==> config.mk <==
export PLATFORM = ihp-sg13g2
export DESIGN_NAME = spi_slave_ctrl
export DESIGN_NICKNAME = d
export VERILOG_FILES = /design/src/rtl/spi_slave_ctrl.sv
export SDC_FILE = /design/constraint.sdc
export NUM_CORES = 1
export LEC_CHECK = 0
export BUFFER_PORTS_ARGS = -buffer_cell sg13g2_buf_2
export CAP_MARGIN = 20
export CORE_MARGIN = 25
export CORE_UTILIZATION = 48
export CTS_CLUSTER_SIZE = 4
export DETAILED_ROUTE_END_ITERATION = 12
export GPL_TIMING_DRIVEN = 0
export HOLD_SLACK_MARGIN = 0.08
export PLACE_DENSITY = 0.7
export SLEW_MARGIN = 20
export SYNTH_ARGS = -nofsm -noshare
export SYNTH_HDL_FRONTEND = slang
export SYNTH_SLANG_ARGS = --single-unit
==> constraint.sdc <==
create_clock -name clk -period 1.4 [get_ports clk]
set_input_delay 0.28 -clock clk [delete_from_list [all_inputs] [get_ports clk]]
set_output_delay 0.28 -clock clk [all_outputs]
set_load 0.005 [all_outputs]
==> src/rtl/spi_slave_ctrl.sv <==
// SPI slave sequencer for the command RAM: deserialises 10-bit command frames from MOSI
// and serialises the RAM's read byte back out on MISO, tracking whether a read address is loaded.
module spi_slave_ctrl #(
    parameter int RX_W = 10,
    parameter int TX_W = 8
) (
    input  logic            clk,
    input  logic            reset_n,
    input  logic            SS_n,
    input  logic            MOSI,
    output logic            MISO,
    output logic [RX_W-1:0] rx_data,
    output logic            rx_valid,
    input  logic [TX_W-1:0] tx_data,
    input  logic            tx_valid
);

    localparam logic [2:0] IDLE      = 3'd0;
    localparam logic [2:0] CHK_CMD   = 3'd1;
    localparam logic [2:0] WRITE     = 3'd2;
    localparam logic [2:0] READ_ADD  = 3'd3;
    localparam logic [2:0] READ_DATA = 3'd4;
    localparam logic [2:0] SEND      = 3'd5;

    // Bit counter values: LAST_BIT marks the edge sampling bit 0, WORD_DONE the post-word hold.
    localparam logic [3:0] LAST_BIT  = 4'(RX_W - 2);
    localparam logic [3:0] WORD_DONE = 4'(RX_W - 1);
    localparam logic [3:0] TX_BITS   = 4'(TX_W);

    logic [2:0]      state_q, state_d;
    logic [3:0]      cnt_q, cnt_d;
    logic            rd_addr_ok_q, rd_addr_ok_d;
    logic [TX_W-1:0] shreg_q, shreg_d;
    logic [RX_W-2:0] rx_shift_q, rx_shift_d;
    logic [RX_W-1:0] rx_data_q, rx_data_d;
    logic            rx_valid_q, rx_valid_d;

    always_comb begin
        state_d      = state_q;
        cnt_d        = cnt_q;
        rd_addr_ok_d = rd_addr_ok_q;
        shreg_d      = shreg_q;
        rx_shift_d   = rx_shift_q;
        rx_data_d    = rx_data_q;
        rx_valid_d   = 1'b0;

        if (state_q != IDLE && SS_n) begin
            // Frame end or abort: partial word and partial MISO byte are dropped.
            state_d    = IDLE;
            cnt_d      = 4'd0;
            shreg_d    = '0;
            rx_shift_d = '0;
        end else begin
            case (state_q)
                IDLE: begin
                    cnt_d = 4'd0;
                    if (!SS_n) begin
                        state_d = CHK_CMD;
                    end
                end
                CHK_CMD: begin
                    rx_shift_d = {rx_shift_q[RX_W-3:0], MOSI};
                    cnt_d      = 4'd0;
                    if (!MOSI) begin
                        state_d = WRITE;
                    end else if (rd_addr_ok_q) begin
                        state_d = READ_DATA;
                    end else begin
                        state_d = READ_ADD;
                    end
                end
                WRITE, READ_ADD, READ_DATA: begin
                    if (cnt_q < LAST_BIT) begin
                        rx_shift_d = {rx_shift_q[RX_W-3:0], MOSI};
                        cnt_d      = cnt_q + 4'd1;
                    end else if (cnt_q == LAST_BIT) begin
                        rx_data_d  = {rx_shift_q, MOSI};
                        rx_valid_d = 1'b1;
                        cnt_d      = WORD_DONE;
                        if (state_q == READ_ADD) begin
                            rd_addr_ok_d = 1'b1;
                        end else if (state_q == READ_DATA) begin
                            rd_addr_ok_d = 1'b0;
                        end
                    end else if (state_q == READ_DATA && tx_valid) begin
                        shreg_d = tx_data;
                        cnt_d   = 4'd0;
                        state_d = SEND;
                    end
                end
                SEND: begin
                    // Zeros shift in behind the data, so MISO settles to 0 after the last bit.
                    if (cnt_q < TX_BITS) begin
                        shreg_d = {shreg_q[TX_W-2:0], 1'b0};
                        cnt_d   = cnt_q + 4'd1;
                    end
                end
                default: begin
                    state_d = IDLE;
                    cnt_d   = 4'd0;
                end
            endcase
        end
    end

    always_ff @(posedge clk or negedge reset_n) begin
        if (!reset_n) begin
            state_q      <= IDLE;
            cnt_q        <= 4'd0;
            rd_addr_ok_q <= 1'b0;
            shreg_q      <= '0;
            rx_shift_q   <= '0;
            rx_data_q    <= '0;
            rx_valid_q   <= 1'b0;
        end else begin
            state_q      <= state_d;
            cnt_q        <= cnt_d;
            rd_addr_ok_q <= rd_addr_ok_d;
            shreg_q      <= shreg_d;
            rx_shift_q   <= rx_shift_d;
            rx_data_q    <= rx_data_d;
            rx_valid_q   <= rx_valid_d;
        end
    end

    // rx_valid is a bare strobe (no ready): the RAM must take rx_data in that one cycle.
    assign rx_data  = rx_data_q;
    assign rx_valid = rx_valid_q;
    assign MISO     = (state_q == SEND) & shreg_q[TX_W-1];

endmodule
==> ihp-sg13g2_excerpts/config.mk <==
# From ihp-sg13g2/config.mk (excerpt)
# A value set with ?= is a default, which the design's own settings replace.
export DONT_USE_CELLS += \
sg13g2_lgcp_1 \
sg13g2_sighold \
sg13g2_slgcp_1 \
sg13g2_dfrbp_2
export MIN_ROUTING_LAYER    ?= Metal2
export MAX_ROUTING_LAYER    ?= Metal5
==> ihp-sg13g2_excerpts/tech.lef <==
# From ihp-sg13g2/lef/sg13g2_tech.lef (excerpt)
LAYER Metal2
  TYPE ROUTING ;
  DIRECTION VERTICAL ;
  PITCH 0.48 ;
  WIDTH 0.20 ;
END Metal2
LAYER Metal3
  TYPE ROUTING ;
  DIRECTION HORIZONTAL ;
  PITCH 0.42 ;
  WIDTH 0.20 ;
END Metal3
LAYER Metal4
  TYPE ROUTING ;
  DIRECTION VERTICAL ;
  PITCH 0.48 ;
  WIDTH 0.20 ;
END Metal4
LAYER Metal5
  TYPE ROUTING ;
  DIRECTION HORIZONTAL ;
  PITCH 0.42 ;
  WIDTH 0.20 ;
END Metal5
# From ihp-sg13g2/lef/sg13g2_stdcell.lef (excerpt)
SITE CoreSite
  CLASS CORE ;
  SIZE 0.48 BY 3.78 ;
END CoreSite
==> ihp-sg13g2_excerpts/setRC.tcl <==
# From ihp-sg13g2/setRC.tcl (excerpt)
# kohm/um and pF/um, for estimates until the routed wires are extracted.
set_layer_rc -layer Metal2 -resistance 2.53519E-03 -capacitance 1.69121E-04
set_layer_rc -layer Metal3 -resistance 1.54329E-03 -capacitance 1.82832E-04
set_layer_rc -layer Metal4 -resistance 6.31424E-04 -capacitance 1.66454E-04
set_layer_rc -layer Metal5 -resistance 6.84051E-04 -capacitance 8.57431E-05
set_wire_rc -signal -resistance 2.07259E-03 -capacitance 1.73072E-04
set_wire_rc -clock -resistance 2.48603E-03 -capacitance 1.44812E-04
==> ihp-sg13g2_excerpts/cells.lib <==
/* Parts of the Liberty data used for synthesis and timing (excerpt, values as in the source).
   Cells: for some kinds of gate, the type with the most total area after synthesis (run 1). It also
   covers part of the worst setup path after synthesis (run 1). Delay tables are given for some arcs
   of that path, cut to the rows and columns near its slews and loads. Where several tables fit an
   arc's edges, the slowest sets its delay; tables that set no delay on this path are left out.
   Everything else is left out. */
/* ihp-sg13g2/lib/sg13g2_stdcell_typ_1p20V_25C.lib */
library (sg13g2_stdcell_typ_1p20V_25C) {
  delay_model : table_lookup;
  capacitive_load_unit (1,pf);
  leakage_power_unit : "1pW";
  time_unit : "1ns";
  voltage_unit : "1V";
  input_threshold_pct_fall : 50;
  input_threshold_pct_rise : 50;
  nom_temperature : 25;
  nom_voltage : 1.2;
  output_threshold_pct_fall : 50;
  output_threshold_pct_rise : 50;
  slew_lower_threshold_pct_fall : 20;
  slew_lower_threshold_pct_rise : 20;
  slew_upper_threshold_pct_fall : 80;
  slew_upper_threshold_pct_rise : 80;
  operating_conditions (sg13g2_stdcell_typ_1p20V_25C) {
    process : 1;
    temperature : 25;
    voltage : 1.2;
  }
  lu_table_template (TIMING_DELAY_7x7ds1) {
    variable_1 : input_net_transition;
    variable_2 : total_output_net_capacitance;
  }
  cell (sg13g2_a21oi_1) {
    area : 9.072;
    cell_leakage_power : 114.477;
    pin (Y) {
      direction : "output";
      function : "!((A1*A2)+B1)";
    }
    pin (A1) {
      direction : "input";
      capacitance : 0.00301392;
    }
    pin (A2) {
      direction : "input";
      capacitance : 0.00304949;
    }
    pin (B1) {
      direction : "input";
      capacitance : 0.00287829;
    }
  }
  cell (sg13g2_a21oi_2) {
    area : 14.5152;
    pin (Y) {
      direction : "output";
      function : "!((A1*A2)+B1)";
      timing () {
        related_pin : "B1";
        timing_sense : negative_unate;
        timing_type : combinational;
        when : "(A1 * !A2)";
        cell_rise (TIMING_DELAY_7x7ds1) {
          index_1 ("0.0186, 0.0966, 0.174");
          index_2 ("0.001, 0.0468");
          values ( \
            "0.0401992, 0.177198", \
            "0.0660543, 0.212434", \
            "0.0811689, 0.246335" \
          );
        }
      }
    }
    pin (A1) {
      direction : "input";
      capacitance : 0.00581304;
    }
    pin (A2) {
      direction : "input";
      capacitance : 0.00608028;
    }
    pin (B1) {
      direction : "input";
      capacitance : 0.00564011;
    }
  }
  cell (sg13g2_a221oi_1) {
    area : 14.5152;
    pin (Y) {
      direction : "output";
      function : "!((A1*A2)+(B1*B2)+C1)";
      timing () {
        related_pin : "B1";
        timing_sense : negative_unate;
        timing_type : combinational;
        when : "(A1 * !A2 * B2 * !C1)";
        cell_rise (TIMING_DELAY_7x7ds1) {
          index_1 ("0.0186, 0.0966, 0.174");
          index_2 ("0.001, 0.0234, 0.039");
          values ( \
            "0.0954356, 0.296232, 0.433787", \
            "0.122105, 0.32595, 0.464102", \
            "0.141586, 0.351917, 0.490416" \
          );
        }
      }
    }
    pin (A1) {
      direction : "input";
      capacitance : 0.00296655;
    }
    pin (A2) {
      direction : "input";
      capacitance : 0.00300247;
    }
    pin (B1) {
      direction : "input";
      capacitance : 0.00292453;
    }
    pin (B2) {
      direction : "input";
      capacitance : 0.00302059;
    }
    pin (C1) {
      direction : "input";
      capacitance : 0.0028559;
    }
  }
  cell (sg13g2_buf_4) {
    area : 14.5152;
    pin (X) {
      direction : "output";
      function : "A";
      timing () {
        related_pin : "A";
        timing_sense : positive_unate;
        timing_type : combinational;
        cell_rise (TIMING_DELAY_7x7ds1) {
          index_1 ("0.0966, 0.174");
          index_2 ("0.001, 0.0936, 0.156");
          values ( \
            "0.112562, 0.189354, 0.233147", \
            "0.142069, 0.221334, 0.264958" \
          );
        }
      }
    }
    pin (A) {
      direction : "input";
      capacitance : 0.00370215;
    }
  }
  cell (sg13g2_dfrbpq_1) {
    area : 48.9888;
    cell_leakage_power : 510.516;
    pin (Q) {
      direction : "output";
      function : "IQ";
      timing () {
        related_pin : "CLK";
        timing_sense : non_unate;
        timing_type : rising_edge;
        cell_rise (TIMING_DELAY_7x7ds1) {
          index_1 ("0.0186, 0.0966, 0.174");
          index_2 ("0.0234, 0.039");
          values ( \
            "0.221556, 0.264872", \
            "0.259702, 0.303134", \
            "0.28525, 0.328671" \
          );
        }
      }
    }
    pin (CLK) {
      direction : "input";
      capacitance : 0.00276968;
    }
    pin (D) {
      direction : "input";
      capacitance : 0.00141962;
    }
    pin (RESET_B) {
      direction : "input";
      capacitance : 0.00508666;
    }
    ff (IQ,IQN) {
      clear : "RESET_B'";
      clocked_on : "CLK";
      next_state : "D";
    }
  }
  cell (sg13g2_mux2_1) {
    area : 18.144;
    cell_leakage_power : 246.339;
    pin (X) {
      direction : "output";
      function : "(!S*A0)+(S*A1)";
    }
    pin (A0) {
      direction : "input";
      capacitance : 0.00278055;
    }
    pin (A1) {
      direction : "input";
      capacitance : 0.00288461;
    }
    pin (S) {
      direction : "input";
      capacitance : 0.00505031;
    }
  }
  cell (sg13g2_nand3_1) {
    area : 9.072;
    pin (Y) {
      direction : "output";
      function : "!(A*B*C)";
      timing () {
        related_pin : "C";
        timing_sense : negative_unate;
        timing_type : combinational;
        cell_fall (TIMING_DELAY_7x7ds1) {
          index_1 ("0.0186, 0.0966");
          index_2 ("0.001, 0.0234, 0.039");
          values ( \
            "0.0571511, 0.192513, 0.285443", \
            "0.0828929, 0.223763, 0.317191" \
          );
        }
      }
    }
    pin (A) {
      direction : "input";
      capacitance : 0.00287977;
    }
    pin (B) {
      direction : "input";
      capacitance : 0.00300949;
    }
    pin (C) {
      direction : "input";
      capacitance : 0.00297917;
    }
  }
  cell (sg13g2_nor2_1) {
    area : 7.2576;
    cell_leakage_power : 82.9235;
    pin (Y) {
      direction : "output";
      function : "!(A+B)";
    }
    pin (A) {
      direction : "input";
      capacitance : 0.00304068;
    }
    pin (B) {
      direction : "input";
      capacitance : 0.00291906;
    }
  }
  cell (sg13g2_nor2_2) {
    area : 10.8864;
    pin (Y) {
      direction : "output";
      function : "!(A+B)";
      timing () {
        related_pin : "B";
        timing_sense : negative_unate;
        timing_type : combinational;
        cell_fall (TIMING_DELAY_7x7ds1) {
          index_1 ("0.0186, 0.0966");
          index_2 ("0.001, 0.0234, 0.039");
          values ( \
            "0.0197571, 0.0476104, 0.0650549", \
            "0.0386333, 0.0870498, 0.10944" \
          );
        }
      }
    }
    pin (A) {
      direction : "input";
      capacitance : 0.00580332;
    }
    pin (B) {
      direction : "input";
      capacitance : 0.00560432;
    }
  }
  cell (sg13g2_or3_2) {
    area : 14.5152;
    pin (X) {
      direction : "output";
      function : "(A+B+C)";
      timing () {
        related_pin : "B";
        timing_sense : positive_unate;
        timing_type : combinational;
        cell_rise (TIMING_DELAY_7x7ds1) {
          index_1 ("0.0186, 0.0966, 0.174");
          index_2 ("0.001, 0.0468");
          values ( \
            "0.0716314, 0.144239", \
            "0.114122, 0.187619", \
            "0.143737, 0.219537" \
          );
        }
      }
    }
    pin (A) {
      direction : "input";
      capacitance : 0.00258569;
    }
    pin (B) {
      direction : "input";
      capacitance : 0.00252154;
    }
    pin (C) {
      direction : "input";
      capacitance : 0.00239671;
    }
  }
}
Use of the excerpt's cells after synthesis (run 1)
{ "synth_cells_by_type": {"columns": ["cell_type", "count", "area_um2"], "rows": [
  ["dfrbpq_1", 36, 1763.6],
  ["mux2_1", 19, 344.7],
  ["a21oi_1", 15, 136.1],
  ["nor2_1", 14, 101.6],
  ["nand3_1", 5, 45.4],
  ["nor2_2", 4, 43.5],
  ["a21oi_2", 2, 29.0],
  ["buf_4", 2, 29.0],
  ["a221oi_1", 1, 14.5],
  ["or3_2", 1, 14.5],
  ["other types (20)", 74, 792.5],
  ["total", 173, 3314.5]
]} }

Worst setup path after synthesis (run 1), arc by arc
No wires, ideal clock.
{ "synth_launch": {"kind": "flip-flop to flip-flop", "launch_clk_at_ns": 0.0000} }
{ "synth_path_arcs": {"columns": ["cell_type", "arc", "edges", "input_slew_ns", "load_pF", "cell_delay_ns"], "rows": [
  ["dfrbpq_1", "CLK -> Q", "rise -> rise", 0.0000, 0.0243, 0.2150],
  ["or3_2", "B -> X", "rise -> rise", 0.1067, 0.0112, 0.1344],
  ["nand3_1", "C -> Y", "rise -> fall", 0.0398, 0.0059, 0.0943],
  ["a221oi_1", "B1 -> Y", "fall -> rise", 0.0744, 0.0039, 0.1404],
  ["buf_4", "A -> X", "rise -> rise", 0.1182, 0.0354, 0.1496],
  ["buf_16", "A -> X", "rise -> rise", 0.0552, 0.0415, 0.0817],
  ["nor2_2", "B -> Y", "rise -> fall", 0.0259, 0.0055, 0.0275],
  ["a21oi_2", "B1 -> Y", "fall -> rise", 0.0252, 0.0014, 0.0436]
]} }
{ "synth_capture": {"arrival_ns": 0.8865, "required_time_ns": 1.2789, "path_slack_ns": 0.3924} }

==> results of run 1 <==
## flip-flops by register name, summed over array words and instances, names as in the netlist
signal and flops:
state_q 3, shreg_q 8, rx_shift_q 9, cnt_q 4
rx_valid 1, rx_data 10, rd_addr_ok_q 1
## logic make-up after synthesis
kind of cell	after synthesis	synth area share (%)
flops	36	53.21
xor+xnor	1	0.4379
simple gates	60	16.37
compound gates	38	11.81
mux	20	11.00
buf+inv	18	7.171
## metal layers
| layer | up-vias | global-route usage, % | wire, um |
|---|---|---|---|
| Metal1 | 732 | - | - |
| Metal2 | 628 | 11.67 | 2900 |
| Metal3 | 20 | 7.204 | 2528 |
| Metal4 | 0 | 0 | 91 |
| Metal5 | - | 0 | 0 |
## tightest hold or removal path: stages
cell     delay, ns
buf_2         0.06
nand3_1       0.03
o21ai_1       0.05
## power by group
part	switching [W]	internal, W	total (W)
clock	0.000231	0.000244	0.000475
combinational	0.000117	0.000153	0.000270
sequential	0.0000645	0.00158	0.00164
total	0.000413	0.00197	0.00239
## per-stage QoR
stage	instances	util, %
after CTS	223	57.70
after floorplan	173	-
after global placement	197	53.90
after global routing	225	58.08
final	225	58.08
after detailed placement	210	55.34
## layout make-up
cell class	instances	area, um2
multi-input cells	119	1314
plain buffers	11	199.6
clock inverters	4	21.77
flip-flops and latches	36	1767
inverters	7	38.10
clock buffers	9	130.6
repair buffers	39	335.7
fillers	356	2747
## final timing paths
kind / cells past startpoint / endpoint / slack [ns]
setup / recovery: 5 / MISO / 0.11
hold / removal: 3 / shreg_q[0]$_DFFE_PN0P_ / 0.24
setup reg to reg: 9 / shreg_q[3]$_DFFE_PN0P_ / 0.12
hold reg to reg: 2 / shreg_q[0]$_DFFE_PN0P_ / 0.32
max in group asynchronous: 3 / shreg_q[0]$_DFFE_PN0P_ / 0.59
min in group asynchronous: 2 / rx_data[5]$_DFFE_PN0P_ / 0.49
## cells in the final DEF (no fill, tap or decap), types with 6 or more instances in the layout
master    count
dfrbpq_1     34
nor2_1       14
o21ai_1       6
inv_1        11
a21oi_1      15
buf_2        30
mux2_1       19
buf_1        13
a22oi_1      11
buf_4        11
and2_1       11
## repair_timing
| item | in CTS | in global routing |
|---|---|---|
| setup endpoints to repair | 6 | 15 |
| resized for setup | 1 | 6 |
| setup buffers | 0 | 2 |
| pin swaps | 0 | 2 |
| cloned | 0 | 0 |
==> metrics.md, run 1 <==
| Metric | Value |
|---|---|
| Max VDD drop | 4.292 mV |
| Hold-fix buffers, CTS | 0 |
| Worst setup path class | flop to output port |
| CTS tree | built |
| Crit path DAT | 1.01 ns |
| IO buf count | 24 |
| Clock Sinks | 36 |
| Final Hold Fails | 0 |
| Routed wire per std cell | 24.53 um |
| Via count | 1380 |
| Core area | 6554 um2 |
| Ys flop type | dfrbpq_1 |
| Buf/Inv on CP | 3 |
| Cell area after placement | 3627 um2 |
| Worst skew pair latency | 0.22 ns |
| Final hold slack | 0.2359 ns |
| Cells after synthesis | 173 |
| Crit-path max FO | 8 |
| Synth area leader | dfrbpq_1 |
| P_leak | 192.4 nW |
| Routed Antenna Nets | 0 |
| RSZ-0062 raised after global routing | false |
| Total grt overflow | 0 |
| Worst min path class | input port to flop |
| FP Rows | 21 |
| CTS clk-pin slew, worst paths | 0.04 ns |
| Starting density of the core | 50.58% |
| Dpl hpwl | 4175 um |
| Syn Area/Cell | 19.16 um2 |
| IO Pins | 25 |
| Most used cell, CP | buf_2 |
| Register area share after synthesis | 53.21% |
| Slowest CP cell | dfrbpq_1 |
| Post-synthesis cell type count | 30 |
| Vias in the first global route | 1431 |
| Final worst slack | 0.1111 ns |
| Initial antenna violation count | 0 |
| Crit path launch | state_q[1]$_DFFE_PN0P_ |
| Max Root-Sink Buffers | 2 |
| H-tree depth | 3 |
| Max Fclk | 775.8 MHz |
| Post-synth net total | 186 |
| Worst setup SP type | flop |
| First-pass GRT wire length | 8949 um |
| Yosys reg bits | 36 |
| Layout cell share with drive strength beyond 1 | 25.78% |
| Most frequent cell after synthesis | dfrbpq_1 |
| Total global-route track usage | 4.593% |
| Worst Tran Pin Value | 0.2407 ns |
| Max-fanout violation count | 0 |
| Max-slew violations | 0 |
| Syn. warnings | 1 |
| Setup TNS | 0 ns |
| RePlAce Congestion | 0.4927 |
| Netlist Area Pre-Place | 3315 um2 |
| Worst Clk Skew | 0.003730 ns |
| Delay-heaviest family, CP | buffers and inverters |
| Max Cap Viol | 0 |
| # setup viols final | 0 |
| Total power | 0.002388 W |
| Vias/cell | 6.133 |
| Full die area | 17720 um2 |
| CP max stage delay | 0.23 ns |
| Worst setup EP type | output port |
| Pre-Repair DR Iteration Count | 4 |
| Die W | 133.1 um |
| Req. time, crit path | 1.12 ns |
| Ant. Diodes | 0 |
| Layout area overhead | 14.83% |
| Pwr dens | 627.3 nW/um2 |
| WL final | 5520 um |
| Relative slew slack | 90.40% |
| Final instance area | 3807 um2 |
| Tapcells inserted | 0 |
| DRC | 0 |
| Top cells by area, synth | dfrbpq_1 (53%), mux2_1 (10%), a21oi_1 (4.1%) |
| Most frequent cells after synthesis | dfrbpq_1 (36), mux2_1 (19), a21oi_1 (15) |
| Die Y | 133.1 um |
| HP Start | tx_data[0] |
| Largest net degree at the start of global routing | 9 |
| Pre-CTS setup slack | -0.05381 ns |
| Final worst-path cycle share | 92.07% |
| Clock root buffer master | buf_4 |
| Status | finished clean |
| Cells along the critical path | buf_8, buf_2, nand3b_1, nor2_1, buf_2 |
| Yosys top cell area share | 53.21% |
| Crit path time final | 1.289 ns |
| Fin nets | 236 |
| CTS Buf Count | 9 |
| DR iter-0 viols | 118 |
| R2R Path Start | state_q[2]$_DFFE_PN0P_ |
Power figures use the tool's default switching activity.
==> run 2, diff against run 1 <==
MAX_ROUTING_LAYER = Metal4   (was unset)
==> run 2 against run 1 <==
  * Fmax down 0.50%
  * Highest routed layer unchanged
  * Wire length about the same
  * Setup slack worse by 0.0065 ns
  * Largest cell class unchanged
  * Clock power about the same
  * Combinational power about the same
==> metrics.md, run 2 (synthesis gave the netlist of run 1 again) <==
| Metric | Value |
|---|---|
| Tapcells inserted | 0 |
| Slowest CP cell | dfrbpq_1 |
| R2R Path End | shreg_q[3]$_DFFE_PN0P_ |
| IO Pins | 25 |
| CP max stage delay | 0.23 ns |
| Crit path launch | state_q[1]$_DFFE_PN0P_ |
| Final Hold Fails | 0 |
| Die W | 133.1 um |
| WL final | 5515 um |
| Worst Clk Skew | 0.004615 ns |
| Max-fanout violation count | 0 |
| Max VDD drop | 4.290 mV |
| Final worst-path cycle share | 92.53% |
| FP Rows | 21 |
| Worst min path class | input port to flop |
| Routed wire per std cell | 24.51 um |
| Pre-Repair DR Iteration Count | 4 |
| DR iter-0 viols | 110 |
| Routed Antenna Nets | 0 |
| HP Start | tx_data[0] |
| H-tree depth | 3 |
| R2R Path Start | state_q[2]$_DFFE_PN0P_ |
| Via count | 1377 |
| Worst R2R Path Depth | 9 |
| Relative slew slack | 90.22% |
| Filler instances | 356 |
| RePlAce Congestion | 0.6068 |
| Total grt overflow | 0 |
| CTS clk-pin slew, worst paths | 0.04 ns |
| Status | finished clean |
| Max Fclk | 771.9 MHz |
| Initial antenna violation count | 0 |
| P_leak | 192.3 nW |
| Hold Crit Depth | 3 |
| CTS tree | built |
| Full die area | 17720 um2 |
| Max-slew violations | 0 |
| Crit path DAT | 1.02 ns |
| Die Y | 133.1 um |
| Worst skew pair latency | 0.22 ns |
| Most used cell, CP | buf_2 |
| Worst Hold Endpoint | shreg_q[0]$_DFFE_PN0P_ |
| # setup viols final | 0 |
| Max Cap Viol | 0 |
| Cells along the critical path | buf_8, buf_2, nand3b_1, nor2_1, buf_2 |
| Core area | 6554 um2 |
| Ant. Diodes | 0 |
| Crit-path max FO | 8 |
| Dpl hpwl | 4175 um |
| R2R setup slack | 0.12 ns |
| Worst Tran Pin Value | 0.2452 ns |
| Fin nets | 236 |
| Most frequent cells in the layout | dfrbpq_1 (35), buf_2 (30), mux2_1 (19), a21oi_1 (15), nor2_1 (14) |
| Final hold slack | 0.2365 ns |
| Req. time, crit path | 1.12 ns |
| Largest net degree at the start of global routing | 9 |
| Crit path time final | 1.295 ns |
| Vias in the first global route | 1447 |
| Worst setup EP type | output port |
| Most common cell after layout, fill and taps aside | dfrbpq_1 |
| Clock Sinks | 36 |
| Layout area overhead | 14.78% |
| CTS Buf Count | 9 |
| DRC | 0 |
| Max Root-Sink Buffers | 2 |
| Worst setup path class | flop to output port |
| Starting density of the core | 50.58% |
| Layout cell share with drive strength beyond 1 | 25.33% |
| Vias/cell | 6.120 |
| Total global-route track usage | 6.366% |
| IO buf count | 24 |
| Max FFs per register | 10 |
| Clock root buffer master | buf_4 |
| Pwr dens | 627.1 nW/um2 |
| First-pass GRT wire length | 8964 um |
| Worst setup SP type | flop |
| Total power | 0.002386 W |
run 2: cell count changes in the layout (fill, tap and decap cells not counted):
| cell | before | now |
|---|---|---|
| dfrbpq_1 | 34 | 35 |
| dfrbpq_2 | 2 | 1 |
run 2: how the worst max path moves through the flow:
stage / to / slack [ns] / cells after the start
global route: shreg_q[3]$_DFFE_PN0P_ / -0.00008 / 8
finish: MISO / 0.10 / 5
floorplan: shreg_q[3]$_DFFE_PN0P_ / 0.39 / 7
CTS: MISO / 0.009 / 5
global placement: rx_shift_q[2]$_DFFE_PN0P_ / 0.18 / 6
detailed placement: rx_shift_q[3]$_DFFE_PN0P_ / -0.05 / 8
run 2: cell type report:
cell class	instances	area [um2]	area share, %
buffer	11	199.6	5.246
clock buffer	9	130.6	3.433
clock inverter	4	21.77	0.5722
inverter	7	38.10	1.001
multi-input combinational	119	1314	34.53
sequential	36	1765	46.40
timing repair buffer	39	335.7	8.822
run 2: repair_timing:
action,CTS,global route
pin swaps,0,1
setup endpoints to repair,6,15
hold buffers,0,0
cloned,0,0
resized for setup,1,5
setup buffers,0,2
run 2: power breakdown:
part / switching, W / total [W] / internal (W)
Combinational: 0.000116 / 0.000269 / 0.000153
Sequential: 0.0000629 / 0.00164 / 0.00158
Clock: 0.000233 / 0.000476 / 0.000244
Total: 0.000411 / 0.00239 / 0.00197
run 2: layer usage:
metal,track usage (%),wire length [um]
Metal5,-,0
Metal4,0,94
Metal3,7.225,2532
Metal2,11.62,2888
run 2: stage by stage:
step | std cells | setup WS (ns) | utilization [%] | setup TNS, ns | cell area [um2]
floorplan | 173 | 0.3924 | - | 0 | 3315
global placement | 197 | 0.1834 | 53.90 | 0 | 3533
detailed placement | 210 | -0.05381 | 55.34 | -0.4076 | 3627
CTS | 223 | 0.009020 | 57.70 | 0 | 3781
global route | 225 | -0.00007949 | 58.06 | -0.00007949 | 3805
finish | 225 | 0.1046 | 58.06 | 0 | 3805
run 2: critical path: cells and delay by family, from the launching register on:
| kind | cells | cell delay [ns] |
|---|---|---|
| buffers and inverters | 3 | 0.30 |
| and+or+nand+nor | 2 | 0.26 |
| DFF | 1 | 0.23 |
==> run 3, diff against run 2 <==
ABC_AREA = 1   (was unset)
SLEW_MARGIN = unset   (was 20)
==> run 3 against run 2 <==
  * Register-to-register slack about the same
  * Synthesized cell count grew 27%
  * Clock skew rose by 0.0017 ns
  * Hold slack improved by 0.027 ns
  * Flip-flop and latch count is the same
  * First-iteration DRC count decreased by 31%
  * Sequential power is 13% higher
  * Critical path depth increased by 7
  * Area after synthesis shrank 1.3%
  * Critical path type is now flop to flop
  * Highest routed layer unchanged
==> metrics.md, run 3 <==
| Metric | Value |
|---|---|
| Total global-route track usage | 6.726% |
| Clock root buffer master | buf_4 |
| Crit path DAT | 1.38 ns |
| Die Y | 132.6 um |
| Yosys reg bits | 36 |
| Clock Sinks | 36 |
| Most frequent cells after synthesis | nand2_1 (58), dfrbpq_1 (36), o21ai_1 (30) |
| Netlist Area Pre-Place | 3271 um2 |
| Crit-path max FO | 8 |
| Metal2 wire length | 3095 um |
| Total grt overflow | 0 |
| Via count | 1572 |
| # setup viols final | 0 |
| Syn. warnings | 1 |
| DRC | 0 |
| Top cells by area, synth | dfrbpq_1 (54%), nand2_1 (13%), o21ai_1 (8.3%) |
| RePlAce Congestion | 0.6071 |
| Ys flop type | dfrbpq_1 |
| WL final | 5918 um |
| Final worst slack | 0.1127 ns |
| Worst Clk Skew | 0.006341 ns |
| Crit path time final | 1.287 ns |
| FP Rows | 21 |
| Register area share after synthesis | 53.91% |
| Worst setup path class | flop to flop |
| Most frequent cells in the layout | nand2_1 (57), dfrbpq_1 (33), inv_1 (31), o21ai_1 (30), buf_2 (28) |
| Synth area leader | dfrbpq_1 |
| Final instance area | 3821 um2 |
| First-pass GRT wire length | 9295 um |
| Layout cell share with drive strength beyond 1 | 22.83% |
| Worst min path class | input port to flop |
| CTS clk-pin slew, worst paths | 0.04 ns |
| Largest net degree at the start of global routing | 9 |
| Starting density of the core | 50.21% |
| Final Hold Fails | 0 |
| DR iter-0 viols | 76 |
| Routed Antenna Nets | 0 |
| Filler instances | 367 |
| Max FFs per register | 10 |
| Post-synthesis cell type count | 22 |
| Req. time, crit path | 1.50 ns |
| Core Util, Final | 58.65% |
| Initial antenna violation count | 0 |
| Yosys top cell area share | 53.91% |
| Final worst-path cycle share | 91.95% |
| CTS tree | built |
| Most common cell after layout, fill and taps aside | nand2_1 |
| Core area | 6516 um2 |
| Ant. Diodes | 0 |
| Worst skew pair latency | 0.23 ns |
| Routed length on Metal4 | 199 um |
| IO Pins | 25 |
| Relative slew slack | 88.97% |
| Max-fanout violation count | 0 |
| Most frequent cell after synthesis | nand2_1 |
| Cells after synthesis | 219 |
| Full die area | 17570 um2 |
| Post-synth net total | 232 |
| Buf/Inv on CP | 4 |
| Delay-heaviest family, CP | simple AND/OR/NAND/NOR gates |
| CTS Buf Count | 9 |
| H-tree depth | 3 |
| Most used cell, CP | buf_4 |
| Area occupied by multi-input gates | 1279 um2 |
| Slowest CP cell | dfrbpq_2 |
| HP Start | MOSI |
| Pre-CTS setup slack | -0.1724 ns |
| Max-slew violations | 0 |
| Layout area overhead | 16.81% |
| Pre-Repair DR Iteration Count | 4 |
| IO buf count | 24 |
| Tapcells inserted | 0 |
| Max Root-Sink Buffers | 2 |
| Routed wire per std cell | 21.44 um |
| Worst setup SP type | flop |
| Crit path launch | state_q[1]$_DFFE_PN0P_ |
| P_leak | 184.7 nW |
| Cell area after placement | 3591 um2 |
| Max VDD drop | 8.004 mV |
| Dpl hpwl | 4487 um |
| Fin nets | 287 |
| Die W | 132.6 um |
| Max Cap Viol | 0 |
| Vias in the first global route | 1532 |
| Worst Tran Pin Value | 0.2766 ns |
| Status | finished clean |
| Syn Area/Cell | 14.94 um2 |
| Vias/cell | 5.696 |
| Cells along the critical path | nor2_2, nand2_2, nand2_2, nand2_1, nor2_2, nor2b_1, buf_4, buf_4, buf_8, buf_4, nand3_1, o21ai_1 |
| CP max stage delay | 0.22 ns |
| R2R Path Start | state_q[1]$_DFFE_PN0P_ |
| Worst setup EP type | flop |
| Pwr dens | 869.2 nW/um2 |
| Max Fclk | 776.8 MHz |
| Sequential Area | 1769 um2 |
| Metal3 wire len | 2623 um |
run 3: cell types whose count changed in the layout (fill, tap and decap cells not counted), sizes merged, moves of 12 or more:
cell   change
o21ai     +24
nand2     +62
nand3     +16
inv       +23
a21oi     -12
mux2      -20
run 3: kinds of logic (layout without fill, tap and decap cells):
logic type / count (synthesis) / in the layout / share of synthesized area [%]
xor+xnor: 2 / 2 / 0.8874
simple gates: 110 / 110 / 28.01
flops: 36 / 36 / 53.91
buf+inv: 35 / 92 / 7.099
compound gates: 36 / 36 / 10.09
run 3: path summary, 6_finish.rpt:
kind | to | slack (ns) | depth (start not counted)
hold / removal | rx_shift_q[0]$_DFFE_PN0P_ | 0.26 | 3
setup reg to reg | rx_shift_q[6]$_DFFE_PN0P_ | 0.11 | 12
setup / recovery | rx_shift_q[6]$_DFFE_PN0P_ | 0.11 | 12
hold reg to reg | shreg_q[7]$_DFFE_PN0P_ | 0.28 | 2
min in group asynchronous | shreg_q[4]$_DFFE_PN0P_ | 0.34 | 2
max in group asynchronous | shreg_q[0]$_DFFE_PN0P_ | 0.50 | 4
run 3: metrics by stage:
| step | TNS [ns] | total power (W) | hold WS, ns | instances |
|---|---|---|---|---|
| floorplan | 0 | 0.002485 | 0.2635 | 219 |
| global placement | 0 | 0.002673 | 0.2759 | 243 |
| detailed placement | -1.141 | 0.002740 | 0.2756 | 257 |
| CTS | 0 | 0.003248 | 0.2505 | 270 |
| global route | -0.003360 | 0.003522 | 0.2379 | 276 |
| finish | 0 | 0.003321 | 0.2631 | 276 |
run 3: final cells by class:
class | count | area share (%)
clock inverter | 4 | 0.5698
timing repair buffer | 44 | 10.16
multi-input combinational | 148 | 33.48
buffer | 5 | 1.662
sequential | 36 | 46.30
inverter | 30 | 4.416
clock buffer | 9 | 3.419
run 3: power by group:
| part | internal, W | switching [W] |
|---|---|---|
| Combinational | 0.000410 | 0.000572 |
| Sequential | 0.00176 | 0.0000955 |
| Clock | 0.000244 | 0.000239 |
run 3: routing by layer:
| metal | share of wire, % | track usage, % | vias to the layer above |
|---|---|---|---|
| Metal1 | - | - | 840 |
| Metal2 | 52 | 12.20 | 687 |
| Metal3 | 44 | 7.692 | 45 |
| Metal4 | 3.4 | 0 | 0 |
| Metal5 | 0 | - | - |
run 3: worst min-delay path, cell delays in order:
cell     delay [ns]
buf_2          0.08
nand3_1        0.05
o21ai_1        0.05
run 3: what timing repair did:
item	4_1_cts	5_1_grt
setup buffers	0	6
setup endpoints to repair	15	15
gates resized for setup	5	5
hold buffers	0	0
pin swaps	0	1
